File: config.mk
export PLATFORM = ihp-sg13g2
export DESIGN_NAME = ser2par32_zdet
export DESIGN_NICKNAME = d
export VERILOG_FILES = /design/src/rtl/ser2par32_zdet_pkg.sv /design/src/rtl/ser2par32_zdet_nor32_1b.sv /design/src/rtl/ser2par32_zdet.sv
export SDC_FILE = /design/constraint.sdc
export NUM_CORES = 1
export LEC_CHECK = 0
export ABC_AREA = 1
export ABC_CLOCK_PERIOD_IN_PS = 1020
export BUFFER_PORTS_ARGS = -buffer_cell sg13g2_buf_4
export CORE_ASPECT_RATIO = 0.75
export CORE_MARGIN = 25
export CORE_UTILIZATION = 50
export CTS_CLUSTER_DIAMETER = 120
export CTS_CLUSTER_SIZE = 6
export DETAILED_ROUTE_END_ITERATION = 8
export GPL_TIMING_DRIVEN = 0
export HOLD_SLACK_MARGIN = 0.02
export PLACE_DENSITY_LB_ADDON = 0.05
export REMOVE_ABC_BUFFERS = 1
export SLEW_MARGIN = 30
export SYNTH_ARGS = -nofsm -noshare
export SYNTH_HDL_FRONTEND = slang
export SYNTH_SLANG_ARGS = --single-unit
File: constraint.sdc
create_clock -name clk -period 1.02 [get_ports clk]
set_clock_uncertainty 0.05 [all_clocks]
set_input_delay 0.255 -clock clk [delete_from_list [all_inputs] [get_ports clk]]
set_output_delay 0.255 -clock clk [all_outputs]
set_load 0.03 [all_outputs]
File: src/rtl/ser2par32_zdet_pkg.sv
// Shared widths and the shift-in helper for the serial-to-parallel collector.
package ser2par32_zdet_pkg;

  localparam int unsigned WORD_W = 32;
  localparam int unsigned CNT_W  = 5;
  localparam logic [CNT_W-1:0] CNT_LAST = 5'd31;

  // Shift one bit into the word in the configured arrival order.
  function automatic logic [WORD_W-1:0] shift_in(input logic [WORD_W-1:0] sr,
                                                 input logic              b,
                                                 input bit                lsb_first);
    if (lsb_first) return {b, sr[WORD_W-1:1]};
    else           return {sr[WORD_W-2:0], b};
  endfunction

endpackage

File: src/rtl/ser2par32_zdet_nor32_1b.sv
// 32-to-1 NOR reduction: z is 1 iff every bit of a is 0.
module nor32_1b (
  input  logic [31:0] a,
  output logic        z
);

  assign z = ~|a;

endmodule

File: src/rtl/ser2par32_zdet.sv
// Bit-serial to 32-bit parallel collector with a registered output word and
// a zero flag, both under valid/ready handshakes.
module ser2par32_zdet
  import ser2par32_zdet_pkg::*;
#(
  parameter bit LSB_FIRST = 1'b1
) (
  input  logic              clk,
  input  logic              rst_n,
  input  logic              in_valid,
  input  logic              in_bit,
  output logic              in_ready,
  input  logic              flush,
  output logic              out_valid,
  input  logic              out_ready,
  output logic [WORD_W-1:0] out_data,
  output logic              out_zero
);

  logic [WORD_W-1:0] sr_q, sr_d, sr_shift;
  logic [CNT_W-1:0]  cnt_q, cnt_d;
  logic [WORD_W-1:0] out_data_q, out_data_d;
  logic              out_valid_q, out_valid_d;
  logic              accept, complete;

  // Only the 32nd bit can stall; earlier bits never need the output register.
  assign in_ready = (cnt_q != CNT_LAST) || !out_valid_q || out_ready;
  assign accept   = in_valid && in_ready && !flush;
  assign complete = accept && (cnt_q == CNT_LAST);
  assign sr_shift = shift_in(sr_q, in_bit, LSB_FIRST);

  always_comb begin
    sr_d        = sr_q;
    cnt_d       = cnt_q;
    out_data_d  = out_data_q;
    out_valid_d = out_valid_q;

    if (flush) begin
      sr_d  = '0;
      cnt_d = '0;
    end else if (accept) begin
      sr_d  = sr_shift;
      cnt_d = cnt_q + 5'd1;
    end

    // A completion wins over a consume in the same cycle so no gap appears.
    if (complete) begin
      out_data_d  = sr_shift;
      out_valid_d = 1'b1;
    end else if (out_valid_q && out_ready) begin
      out_valid_d = 1'b0;
    end
  end

  always_ff @(posedge clk or negedge rst_n) begin
    if (!rst_n) begin
      sr_q        <= '0;
      cnt_q       <= '0;
      out_data_q  <= '0;
      out_valid_q <= 1'b0;
    end else begin
      sr_q        <= sr_d;
      cnt_q       <= cnt_d;
      out_data_q  <= out_data_d;
      out_valid_q <= out_valid_d;
    end
  end

  assign out_data  = out_data_q;
  assign out_valid = out_valid_q;

  nor32_1b u_zdet (
    .a (out_data_q),
    .z (out_zero)
  );

endmodule
# == Yosys cells after proc, flatten, opt, wreduce, memory -nomap -nowiden ==
# Index checks and enable logic that the tools add are counted.
# word_totals
reg_bits,70
input_bits,6
output_inout_bits,35
word_cells,25
# classes
add_sub_neg,1
n_eq_ne,2
mux,6
reduce_logical,12
# ops
cell,count
$mux 32,2
$reduce_or 32->1,1
$mux 5,2
$add 5x1->5 const B,1
$eq 5x5->1 const B,1
$ne 5x5->1 const B,1
$logic_and 1x1->1,4
$reduce_bool 2->1,2
$logic_not 1->1,3
$logic_or 1x1->1,2
$mux 1,2

# == Depth between registers and ports, before layout ==
# Gate-level depths: netlist of run 1.
# logic_depth
ltp_word,7
depth_mapped,8
mapped_depth_nobuf,7

# == Hierarchy ==
# A second synthesis of run 1 with hierarchy kept.
# hier_totals
hier_cells,365
hier_area_um2,6014.7
# by_module_without_submodules
mod,n_inst,cells_each,area_each_um2,seq_area_each_um2
ser2par32_zdet,1,334,5731.7,3380.2
nor32_1b,1,31,283.0,0.0

# == Worst setup path after synthesis of run 1 ==
# Ideal clock, no wire load.
# synth_timing
path_type,register to register
from,register out_valid_q (netlist: out_valid)
to,register cnt_q[3]
arrival_ps,1074
required_time_ps,852
setup_slack_ps,-222
path_stages_with_launch,8
period_less_slack_ps,1242
cell_sequence,dfrbpq_1 nor2b_1 nand3_1 nand2_1 buf_2 buf_2 nand3_1 nand2_1
# synth_via
elab_chain_cells,6
# synth_rtl
element,line_no,rtl
from (decl),ser2par32_zdet.sv:23,"logic out_valid_q, out_valid_d;"
from (signal assigned),ser2par32_zdet.sv:65,out_valid_q <= out_valid_d;
$logic_not 1->1,ser2par32_zdet.sv:27,assign in_ready = (cnt_q != CNT_LAST) || !out_valid_q || out_ready;
$logic_or 1x1->1 (2 in series),ser2par32_zdet.sv:27,
via in_ready,ser2par32_zdet.sv:12,"output logic in_ready,"
$logic_and 1x1->1 (2 in series),ser2par32_zdet.sv:28,assign accept = in_valid && in_ready && !flush;
$reduce_bool 2->1 (no line),-,
to (signal assigned),ser2par32_zdet.sv:63,cnt_q <= cnt_d;
to (decl),ser2par32_zdet.sv:21,"logic [CNT_W-1:0] cnt_q, cnt_d;"
# The timed path passes the listed nets, and every way through them passes these cells.
# A chain may end at the register's enable or synchronous reset.

# == Final worst setup path of run 1 ==
# layout_timing
from,register out_data_q[11] (netlist: out_data[11])
to,output port out_zero
# layout_via
elab_chain_cells,2
# layout_rtl
element,line_no,rtl
from (decl),ser2par32_zdet.sv:22,"logic [WORD_W-1:0] out_data_q, out_data_d;"
from (signal assigned),ser2par32_zdet.sv:64,out_data_q <= out_data_d;
$reduce_or 32->1,ser2par32_zdet_nor32_1b.sv:7,assign z = ~|a;
$logic_not 1->1,ser2par32_zdet_nor32_1b.sv:7,
to (decl),ser2par32_zdet.sv:17,output logic out_zero
# Every way passes these cells.

==> metrics.csv, run 1 <==
stage,metric,value,unit
worst_setup_path,path_cells,"nor2_1, nand2_2, nor2_2, nand3_1, nor2_1, buf_4",
synth,syn_inst,348,
detailed_routing,vias_per_cell,5.88,
clock_network,htreeDepth,4,
sta,timing.slew.headroom,0.899,
run_status,violations,"max-fanout violations, negative setup slack",
global_route,antenna_found_initial,0,
layout,regArea,0.00343,sq mm
sta,holdWs,0.0543,ns
sta,setup_viol,70,
detailed_routing,route.detailed.drc,0,
synth,syn_avg_cell_area,16.5,sq um
floorplan,io_pins,41,
sta,fin_crit_sh,1.36,
worst_setup_path,worstPathMaxFanout,3,
worst_setup_path,startpoint_type,flop,
layout,area_growth,49.2,%
worst_setup_path,max_stage_delay,0.21,ns
floorplan,start_util,0.514,
synth,synth_seq_cells,69,
layout,antenna_cells,0,
detailed_routing,first_iter_violations,235,
sta,tightest_slew,0.254,ns
synth,synthTopCellsByCount,"nand2_1, dfrbpq_1, o21ai_1, nand3_1, nand2b_1",
clock_network,clockBufferDepth,2,
synth,synth_largest_area_cell,dfrbpq_1,
synth,ys.flop_type,dfrbpq_1,
detailed_routing,vias,2856,
detailed_routing,postRouteAntennaNets,0,
clock_network,clk_latency,0.33,ns
detailed_routing,route.metal4.wl,288,microns
clock_network,cts_hold_buf,0,
synth,synth_top_area_share,0.587,
worst_setup_path,crit_slowest_cell,dfrbpq_1,
layout,finalNetCount,483,
detailed_routing,wl_metal3,5590,microns
worst_setup_path,cp.required,0.71,ns
sta,finalSetupTns,-12.14,ns
clock_network,cts_tree,done,
flow_run,cap_violations,0,
synth,synth.distinct_cells,20,
power,ir_drop,0.0116,V
worst_setup_path,end_kind,primary output,
clock_network,cts_sinks,69,
worst_setup_path,cp_top_family,simple AND/OR/NAND/NOR gates,
placed_design,port_buffers,40,
placed_design,place_ws,-0.724,ns
worst_setup_path,path_class,reg2out,
floorplan,num_rows,24,
synth,yosysSeqAreaShare,0.587,
sta,drv_fanout,1,
synth,ys.warnings.count,1,
global_route,grt_pass1_wl,18300,microns
placed_design,place_congestion,0.479,
power,total_power,0.00597,W
floorplan,core,0.0112,sq mm
global_route,grt_max_degree,17,
worst_setup_path,critPathBufInv,1,
synth,syn_area,0.00576,sq mm
floorplan,die-width,174,microns
layout,multi_input_area,0.00234,sq mm
clock_network,cts_root_buf,buf_4,
sta,fmax,0.721,GHz
detailed_routing,firstDrtPassIters,4,
sta,fin_ws,-0.366,ns
global_route,grt_pass1_vias,2804,
worst_hold_path,hp-class,in2reg,
clock_network,clk_pin_slew,0.03,ns
layout,drive_above_1_share,0.447,
global_route,track_usage,0.0652,
detailed_routing,routedWlPerCell,26.5,microns
global_route,grt-ovfl-total,0,
sta,drv_slew,0,
floorplan,die_height,143,microns
power,pwr_density_cell,696,mW/mm^2
power,leakage,262,nW
layout,fillers,402,
clock_network,numCtsBuffers,17,
synth,yosys-top-cells-area,"dfrbpq_1, nand2_1, o21ai_1",
floorplan,dieArea,0.0249,sq mm
worst_setup_path,path_common_cell,nor2_1,
sta,fin_crit,1.39,ns
sta,hold_violations,0,
synth,yosysMostFrequentCell,nand2_1,
detailed_routing,routed_wl,12900,microns
placed_design,hpwl,8440,microns
run_status,status,"finished, violations left",
worst_setup_path,cp.arrival,1.08,ns
detailed_routing,wl_metal2,7000,microns
sta,rsz0062_at_grt,yes,
floorplan,n_tap_cell,0,
registers in the layout (all words and copies together), names as in the netlist:
signal     count
out_data      32
sr_q          31
cnt_q          5
out_valid      1
power by group:
group          switching, W  internal, W  total (W)
registers        0.00000616      0.00368    0.00368
logic              0.000143     0.000150   0.000294
clock network      0.000783      0.00121    0.00200
total              0.000932      0.00504    0.00597
final timing paths:
check                          endpoint          from  cells past startpoint  slack [ns]
max in group asynchronous      cnt_q[1]         rst_n                      4        0.11
hold / removal             out_data[31]        in_bit                      3        0.05
setup / recovery               out_zero  out_data[11]                      6       -0.37
min in group asynchronous       sr_q[5]         rst_n                      2        0.22
setup reg to reg              out_valid      cnt_q[0]                     10       -0.27
hold reg to reg             out_data[9]   out_data[9]                      2        0.25
area by class of cell:
cell class,count,share of cell area
repair buffers,133,0.268
inverters,10,0.00655
multi-input cells,246,0.273
clock buffers,17,0.0456
flip-flops and latches,69,0.400
clock inverters,11,0.00697
cells by family after synthesis:
family / Yosys count / synth area share
compound gates: 35 / 0.0552
simple gates: 211 / 0.305
flops: 69 / 0.587
buf+inv: 33 / 0.0530
routing by layer:
metal   part of all wire  global-route usage  vias up
Metal2              0.54               0.159     1331
Metal4             0.022                   0        0
Metal1                 -                   -     1460
Metal5                 0                   0        -
Metal3              0.43               0.109       65
through the flow:
stage | util | instance area (sq um) | instances
after detailed placement | 0.573 | 6410 | 410
after floorplan | - | 5500 | 325
after CTS | 0.645 | 7220 | 454
after global placement | 0.544 | 6090 | 365
after global routing | 0.767 | 8590 | 486
final | 0.767 | 8590 | 486
what timing repair did:
action / 4_1_cts / 5_1_grt
pin swaps: 7 / 45
setup buffers: 17 / 51
endpoints found under the hold margin: 0 / 0
setup endpoints to repair: 71 / 95
gates resized for setup: 61 / 174
worst register-to-register path, stage by stage (launching register included):
cell and delay [ns]:
dfrbpq_2 0.20, nand2_2 0.06, buf_2 0.09, buf_8 0.08, nor2_2 0.09, buf_8 0.10
nand4_1 0.14, buf_2 0.15, buf_8 0.10, buf_1 0.08, nand2_1 0.04
cell usage in the layout (no fill, tap or decap):
cell type  count
a21oi_1        2
a21oi_2        2
and2_1         2
buf_1         46
buf_16        13
buf_2         12
buf_4         22
buf_8         57
dfrbpq_1      41
dfrbpq_2      28
inv_1         20
inv_2          1
nand2_1       52
nand2_2       70
nand2b_1      17
nand2b_2       1
nand3_1       30
nand4_1       11
nor2_1         9
nor2_2         5
nor2b_1        4
nor2b_2        2
nor3_1         2
nor3_2         2
nor4_1         2
nor4_2         2
o21ai_1       31
(Power assumes the default switching activity.)
==> inputs of run 2 (changes only) <==
--- a/config.mk
+++ b/config.mk
@@ -5,12 +5,13 @@
 export SDC_FILE = /design/constraint.sdc
 export NUM_CORES = 1
 export LEC_CHECK = 0
-export ABC_AREA = 1
 export ABC_CLOCK_PERIOD_IN_PS = 1020
 export BUFFER_PORTS_ARGS = -buffer_cell sg13g2_buf_4
+export CELL_PAD_IN_SITES_DETAIL_PLACEMENT = 0
+export CELL_PAD_IN_SITES_GLOBAL_PLACEMENT = 1
 export CORE_ASPECT_RATIO = 0.75
 export CORE_MARGIN = 25
-export CORE_UTILIZATION = 50
+export CORE_UTILIZATION = 43
 export CTS_CLUSTER_DIAMETER = 120
 export CTS_CLUSTER_SIZE = 6
 export DETAILED_ROUTE_END_ITERATION = 8
==> metrics.csv, run 2 <==
stage,metric,value,unit
worst_setup_path,critPathBufInv,1,
sta,fin_ws,-0.353,ns
layout,largest_register_ffs,32,
synth,yosysMostFrequentCell,dfrbpq_1,
sta,drv_slew,0,
placed_design,hpwl,7170,microns
global_route,grt_max_degree,17,
sta,tightest_slew,0.254,ns
sta,finalSetupTns,-15.63,ns
sta,drv_fanout,1,
synth,syn_area,0.00531,sq mm
sta,fin_crit_sh,1.35,
global_route,grt_pass1_wl,15900,microns
layout,area_growth,41.1,%
synth,syn_inst,208,
power,ir_drop,0.00509,V
detailed_routing,postRouteAntennaNets,0,
sta,rsz0062_at_grt,yes,
sta,timing.slew.headroom,0.899,
detailed_routing,route.detailed.drc,0,
synth,syn_avg_cell_area,25.5,sq um
detailed_routing,firstDrtPassIters,4,
layout,fin_area,0.00749,sq mm
sta,holdWs,0.0828,ns
worst_setup_path,startpoint_type,flop,
clock_network,numCtsBuffers,17,
clock_network,clk_pin_slew,0.03,ns
synth,ys.warnings.count,1,
placed_design,dpl_cell_area,0.00593,sq mm
clock_network,cts_sinks,69,
layout,final_cell_mix,"mux2_1, dfrbpq_1, buf_8",
worst_setup_path,path_cells,"nor4_2, nand4_1, nor2_1, buf_4",
synth,synthTopCellsByCount,"dfrbpq_1, mux2_1, and2_1, nor4_1, a21oi_1",
layout,drive_above_1_share,0.415,
layout,final_core_util,0.621,
sta,fmax,0.728,GHz
layout,final_common_cell,mux2_1,
synth,yosysSeqAreaShare,0.637,
detailed_routing,first_iter_violations,129,
worst_setup_path,cp_top_family,simple AND/OR/NAND/NOR gates,
worst_setup_path,end_kind,primary output,
floorplan,io_pins,41,
floorplan,start_util,0.440,
clock_network,htreeDepth,4,
worst_setup_path,crit_slowest_cell,dfrbpq_2,
synth,synth_top_area_share,0.637,
flow_run,cap_violations,0,
detailed_routing,routed_wl,10500,microns
worst_setup_path,path_class,reg2out,
floorplan,die_height,146,microns
run_status,status,"finished, violations left",
detailed_routing,vias,1932,
layout,fillers,566,
sta,setup_viol,70,
placed_design,port_buffers,40,
placed_design,dp_cells,264,
layout,antenna_cells,0,
global_route,antenna_found_initial,0,
clock_network,cts_root_buf,buf_4,
floorplan,num_rows,25,
clock_network,cts_tree,done,
synth,ys.flop_type,dfrbpq_1,
floorplan,core,0.0121,sq mm
layout,finalNetCount,320,
floorplan,n_tap_cell,0,
synth,yosys-top-cells-area,"dfrbpq_1, mux2_1, and2_1",
synth,synth_largest_area_cell,dfrbpq_1,
global_route,grt_pass1_vias,2183,
layout,fin_cells,323,
worst_setup_path,cp.required,0.71,ns
clock_network,clk_latency,0.33,ns
detailed_routing,vias_per_cell,5.98,
global_route,grt-ovfl-total,0,
global_route,track_usage,0.0566,
synth,synth_seq_cells,69,
power,pwr_density_cell,785,mW/mm^2
synth,synth.distinct_cells,23,
worst_setup_path,worstPathMaxFanout,3,
power,leakage,362,nW
floorplan,dieArea,0.0261,sq mm
detailed_routing,routedWlPerCell,32.5,microns
clock_network,clockBufferDepth,2,
worst_setup_path,cp.arrival,1.07,ns
worst_hold_path,hp-class,in2reg,
floorplan,die-width,178,microns
sta,hold_violations,0,
placed_design,place_congestion,0.484,
worst_setup_path,max_stage_delay,0.20,ns
sta,fin_crit,1.37,ns
run_status,violations,"max-fanout violations, negative setup slack",
-- run 2: changes by cell type after synthesis, sizes merged, moves of 6 or more --
cell	delta
nor2	-12
inv	-9
nand2	-120
mux2	+63
nor2b	-6
nand3	-30
and2	+32
nand4	-8
buf	-13
nand2b	-17
o21ai	-29
-- run 2: cell families after synthesis --
kind of cell / Yosys count / share of synthesized area
XOR/XNOR: 1 / 0.00274
multiplexers: 63 / 0.215
flip-flops: 69 / 0.637
AO/OA/AOI/OAI: 6 / 0.0103
AND/OR/NAND/NOR: 58 / 0.106
buffers and inverters: 11 / 0.0287
-- run 2: power by group --
| part | internal [W] | switching, W |
|---|---|---|
| clock network | 0.00121 | 0.000767 |
| logic | 0.000118 | 0.0000976 |
| registers | 0.00368 | 0.00000739 |
-- run 2: path summary, 6_finish.rpt --
check,slack [ns],endpoint,start,cells past startpoint
max in group asynchronous,0.15,sr_q[18],rst_n,4
worst min-delay path,0.08,out_data[31],in_bit,2
min in group asynchronous,0.22,sr_q[20],rst_n,2
worst max-delay path,-0.35,out_zero,out_data[29],4
worst max register to register,-0.32,sr_q[26],cnt_q[1],9
worst min register to register,0.27,cnt_q[4],cnt_q[4],2
-- run 2: layout make-up --
class | instances | area, sq um | share of cell area
Timing Repair Buffer | 97 | 1700 | 0.227
Clock buffer | 17 | 392 | 0.0523
Clock inverter | 11 | 59.9 | 0.00800
Inverter | 1 | 7.26 | 0.000969
Multi-Input combinational cell | 128 | 1890 | 0.253
Sequential cell | 69 | 3430 | 0.459
-- run 2: timing repair --
item,4_1_cts,5_1_grt
endpoints found under the hold margin,4,0
pin swaps,10,7
setup buffers,30,11
setup endpoints to repair,69,93
cloned,0,0
hold buffers,1,0
resized for setup,79,49
-- run 2: stage by stage --
step	total power (W)	worst slack (ns)
finish	0.00588	-0.353
global route	0.00604	-0.458
CTS	0.00589	-0.386
detailed placement	0.00385	-0.717
global placement	0.00385	-1.77
floorplan	0.00379	-1.16
-- run 2: worst reg2reg max path, delay by kind of cell, from the launching register on --
| family | cells | stage delay, ns |
|---|---|---|
| muxes | 1 | 0.16 |
| buffers and inverters | 5 | 0.47 |
| DFF | 1 | 0.20 |
| and+or+nand+nor | 2 | 0.24 |
| AOI/OAI and AO/OA | 1 | 0.09 |
-- run 2: layer usage --
layer,global-route usage,up-vias,wire length [microns]
Metal5,0,-,0
Metal4,0,0,52
Metal1,-,1012,-
Metal2,0.141,904,5710
Metal3,0.0903,16,4750
==> inputs of run 3 (changes only) <==
--- a/config.mk
+++ b/config.mk
@@ -5,8 +5,7 @@
 export SDC_FILE = /design/constraint.sdc
 export NUM_CORES = 1
 export LEC_CHECK = 0
-export ABC_CLOCK_PERIOD_IN_PS = 1020
-export BUFFER_PORTS_ARGS = -buffer_cell sg13g2_buf_4
+export BUFFER_PORTS_ARGS = -buffer_cell sg13g2_buf_1
 export CELL_PAD_IN_SITES_DETAIL_PLACEMENT = 0
 export CELL_PAD_IN_SITES_GLOBAL_PLACEMENT = 1
 export CORE_ASPECT_RATIO = 0.75
==> metrics.csv, run 3 (synthesized netlist as in run 2, its figures left out) <==
stage,metric,value,unit
placed_design,port_buffers,40,
global_route,grt-ovfl-total,0,
layout,finalNetCount,311,
sta,tightest_slew,0.236,ns
layout,final_core_util,0.586,
floorplan,n_tap_cell,0,
detailed_routing,wl_metal2,5460,microns
worst_hold_path,hp-class,in2reg,
worst_setup_path,end_kind,primary output,
detailed_routing,postRouteAntennaNets,0,
clock_network,cts_root_buf,buf_4,
clock_network,clk_latency,0.32,ns
global_route,grt_pass1_wl,15600,microns
worst_setup_path,cp_top_family,simple AND/OR/NAND/NOR gates,
sta,fin_crit_sh,1.35,
clock_network,cts_tree,done,
clock_network,numCtsBuffers,17,
worst_setup_path,path_class,reg2out,
worst_setup_path,max_stage_delay,0.21,ns
detailed_routing,wl_metal3,4670,microns
floorplan,io_pins,41,
sta,hold_violations,0,
sta,drv_slew,0,
detailed_routing,first_iter_violations,94,
power,ir_drop,0.0149,V
run_status,status,"finished, violations left",
layout,fin_cells,314,
floorplan,die-width,178,microns
sta,timing.slew.headroom,0.906,
sta,fmax,0.725,GHz
layout,fillers,590,
worst_setup_path,crit_slowest_cell,dfrbpq_1,
detailed_routing,route.detailed.drc,0,
power,pwr_density_cell,822,mW/mm^2
detailed_routing,routedWlPerCell,32.5,microns
detailed_routing,firstDrtPassIters,4,
detailed_routing,vias,1912,
flow_run,cap_violations,0,
sta,setup_viol,68,
detailed_routing,routed_wl,10200,microns
placed_design,place_congestion,0.484,
floorplan,die_height,146,microns
worst_setup_path,cp.arrival,1.07,ns
global_route,track_usage,0.0554,
layout,largest_register_ffs,32,
floorplan,start_util,0.440,
sta,fin_ws,-0.360,ns
global_route,grt_max_degree,17,
power,leakage,376,nW
layout,final_cell_mix,"mux2_1, dfrbpq_1, buf_8, buf_1, and2_1",
run_status,violations,"max-fanout violations, negative setup slack",
global_route,antenna_found_initial,0,
placed_design,dpl_cell_area,0.00564,sq mm
detailed_routing,vias_per_cell,6.09,
sta,fin_crit,1.38,ns
floorplan,num_rows,25,
sta,rsz0062_at_grt,yes,
sta,finalSetupTns,-9.97,ns
layout,antenna_cells,0,
worst_setup_path,cp.required,0.71,ns
placed_design,place_ws,-0.689,ns
placed_design,dp_cells,264,
layout,final_common_cell,mux2_1,
worst_setup_path,critPathBufInv,1,
global_route,grt_pass1_vias,2136,
floorplan,core,0.0121,sq mm
layout,drive_above_1_share,0.354,
clock_network,clockBufferDepth,2,
clock_network,htreeDepth,4,
layout,area_growth,33.3,%
clock_network,cts_sinks,69,
worst_setup_path,startpoint_type,flop,
placed_design,hpwl,7330,microns
detailed_routing,route.metal4.wl,75,microns
floorplan,dieArea,0.0261,sq mm
clock_network,clk_pin_slew,0.03,ns
sta,drv_fanout,1,
worst_setup_path,worstPathMaxFanout,3,
worst_setup_path,path_cells,"nor4_1, nand4_1, nor2_1, buf_2",
layout,fin_area,0.00708,sq mm
-- run 3: cell types whose count changed in the layout (fill, tap and decap cells not counted), sizes merged --
cell	previous run	this run
buf	113	105
dlygate4sd3	1	0
-- run 3: per-layer routing --
layer / part of all wire / track usage
Metal5: 0 / 0
Metal4: 0.0073 / 0
Metal3: 0.46 / 0.0918
Metal2: 0.54 / 0.134
-- run 3: through the flow --
stage | hold WS (ns) | power (W)
final | 0.0807 | 0.00582
after global routing | 0.0593 | 0.00599
after CTS | 0.0708 | 0.00586
after detailed placement | 0.249 | 0.00385
after global placement | 0.235 | 0.00385
after floorplan | 0.223 | 0.00379
-- run 3: cell type report --
type                            count  area [sq um]  share of cell area
Multi-Input combinational cell    128          1850               0.261
Inverter                            1          7.26             0.00103
Clock inverter                     11          59.9             0.00846
Sequential cell                    69          3430               0.485
Timing Repair Buffer               88          1340               0.189
Clock buffer                       17           392              0.0554
-- run 3: worst register-to-register path, stage by stage (launching register included) --
cell      delay, ns
dfrbpq_2       0.20
buf_1          0.07
and4_2         0.16
and4_1         0.16
nand2_2        0.10
buf_8          0.13
buf_16         0.09
mux2_1         0.14
-- run 3: repair_timing --
action | 4_1_cts | 5_1_grt
setup endpoints to repair | 83 | 98
gates resized for setup | 81 | 76
pin swaps | 9 | 3
setup buffers | 20 | 7
hold buffers | 0 | 0
-- run 3: worst paths after layout --
path | start | to | slack [ns] | cells past startpoint
setup / recovery | out_data[5] | out_zero | -0.36 | 4
hold / removal | flush | cnt_q[0] | 0.08 | 2
setup reg to reg | cnt_q[0] | out_data[14] | -0.18 | 7
hold reg to reg | cnt_q[4] | cnt_q[4] | 0.25 | 2
max in group asynchronous | rst_n | sr_q[27] | 0.14 | 4
min in group asynchronous | rst_n | sr_q[5] | 0.21 | 2
-- run 3: power by group --
group          total [W]  internal [W]  switching, W
combinational   0.000179     0.0000887     0.0000906
sequential       0.00368       0.00368    0.00000626
clock            0.00196       0.00121      0.000745
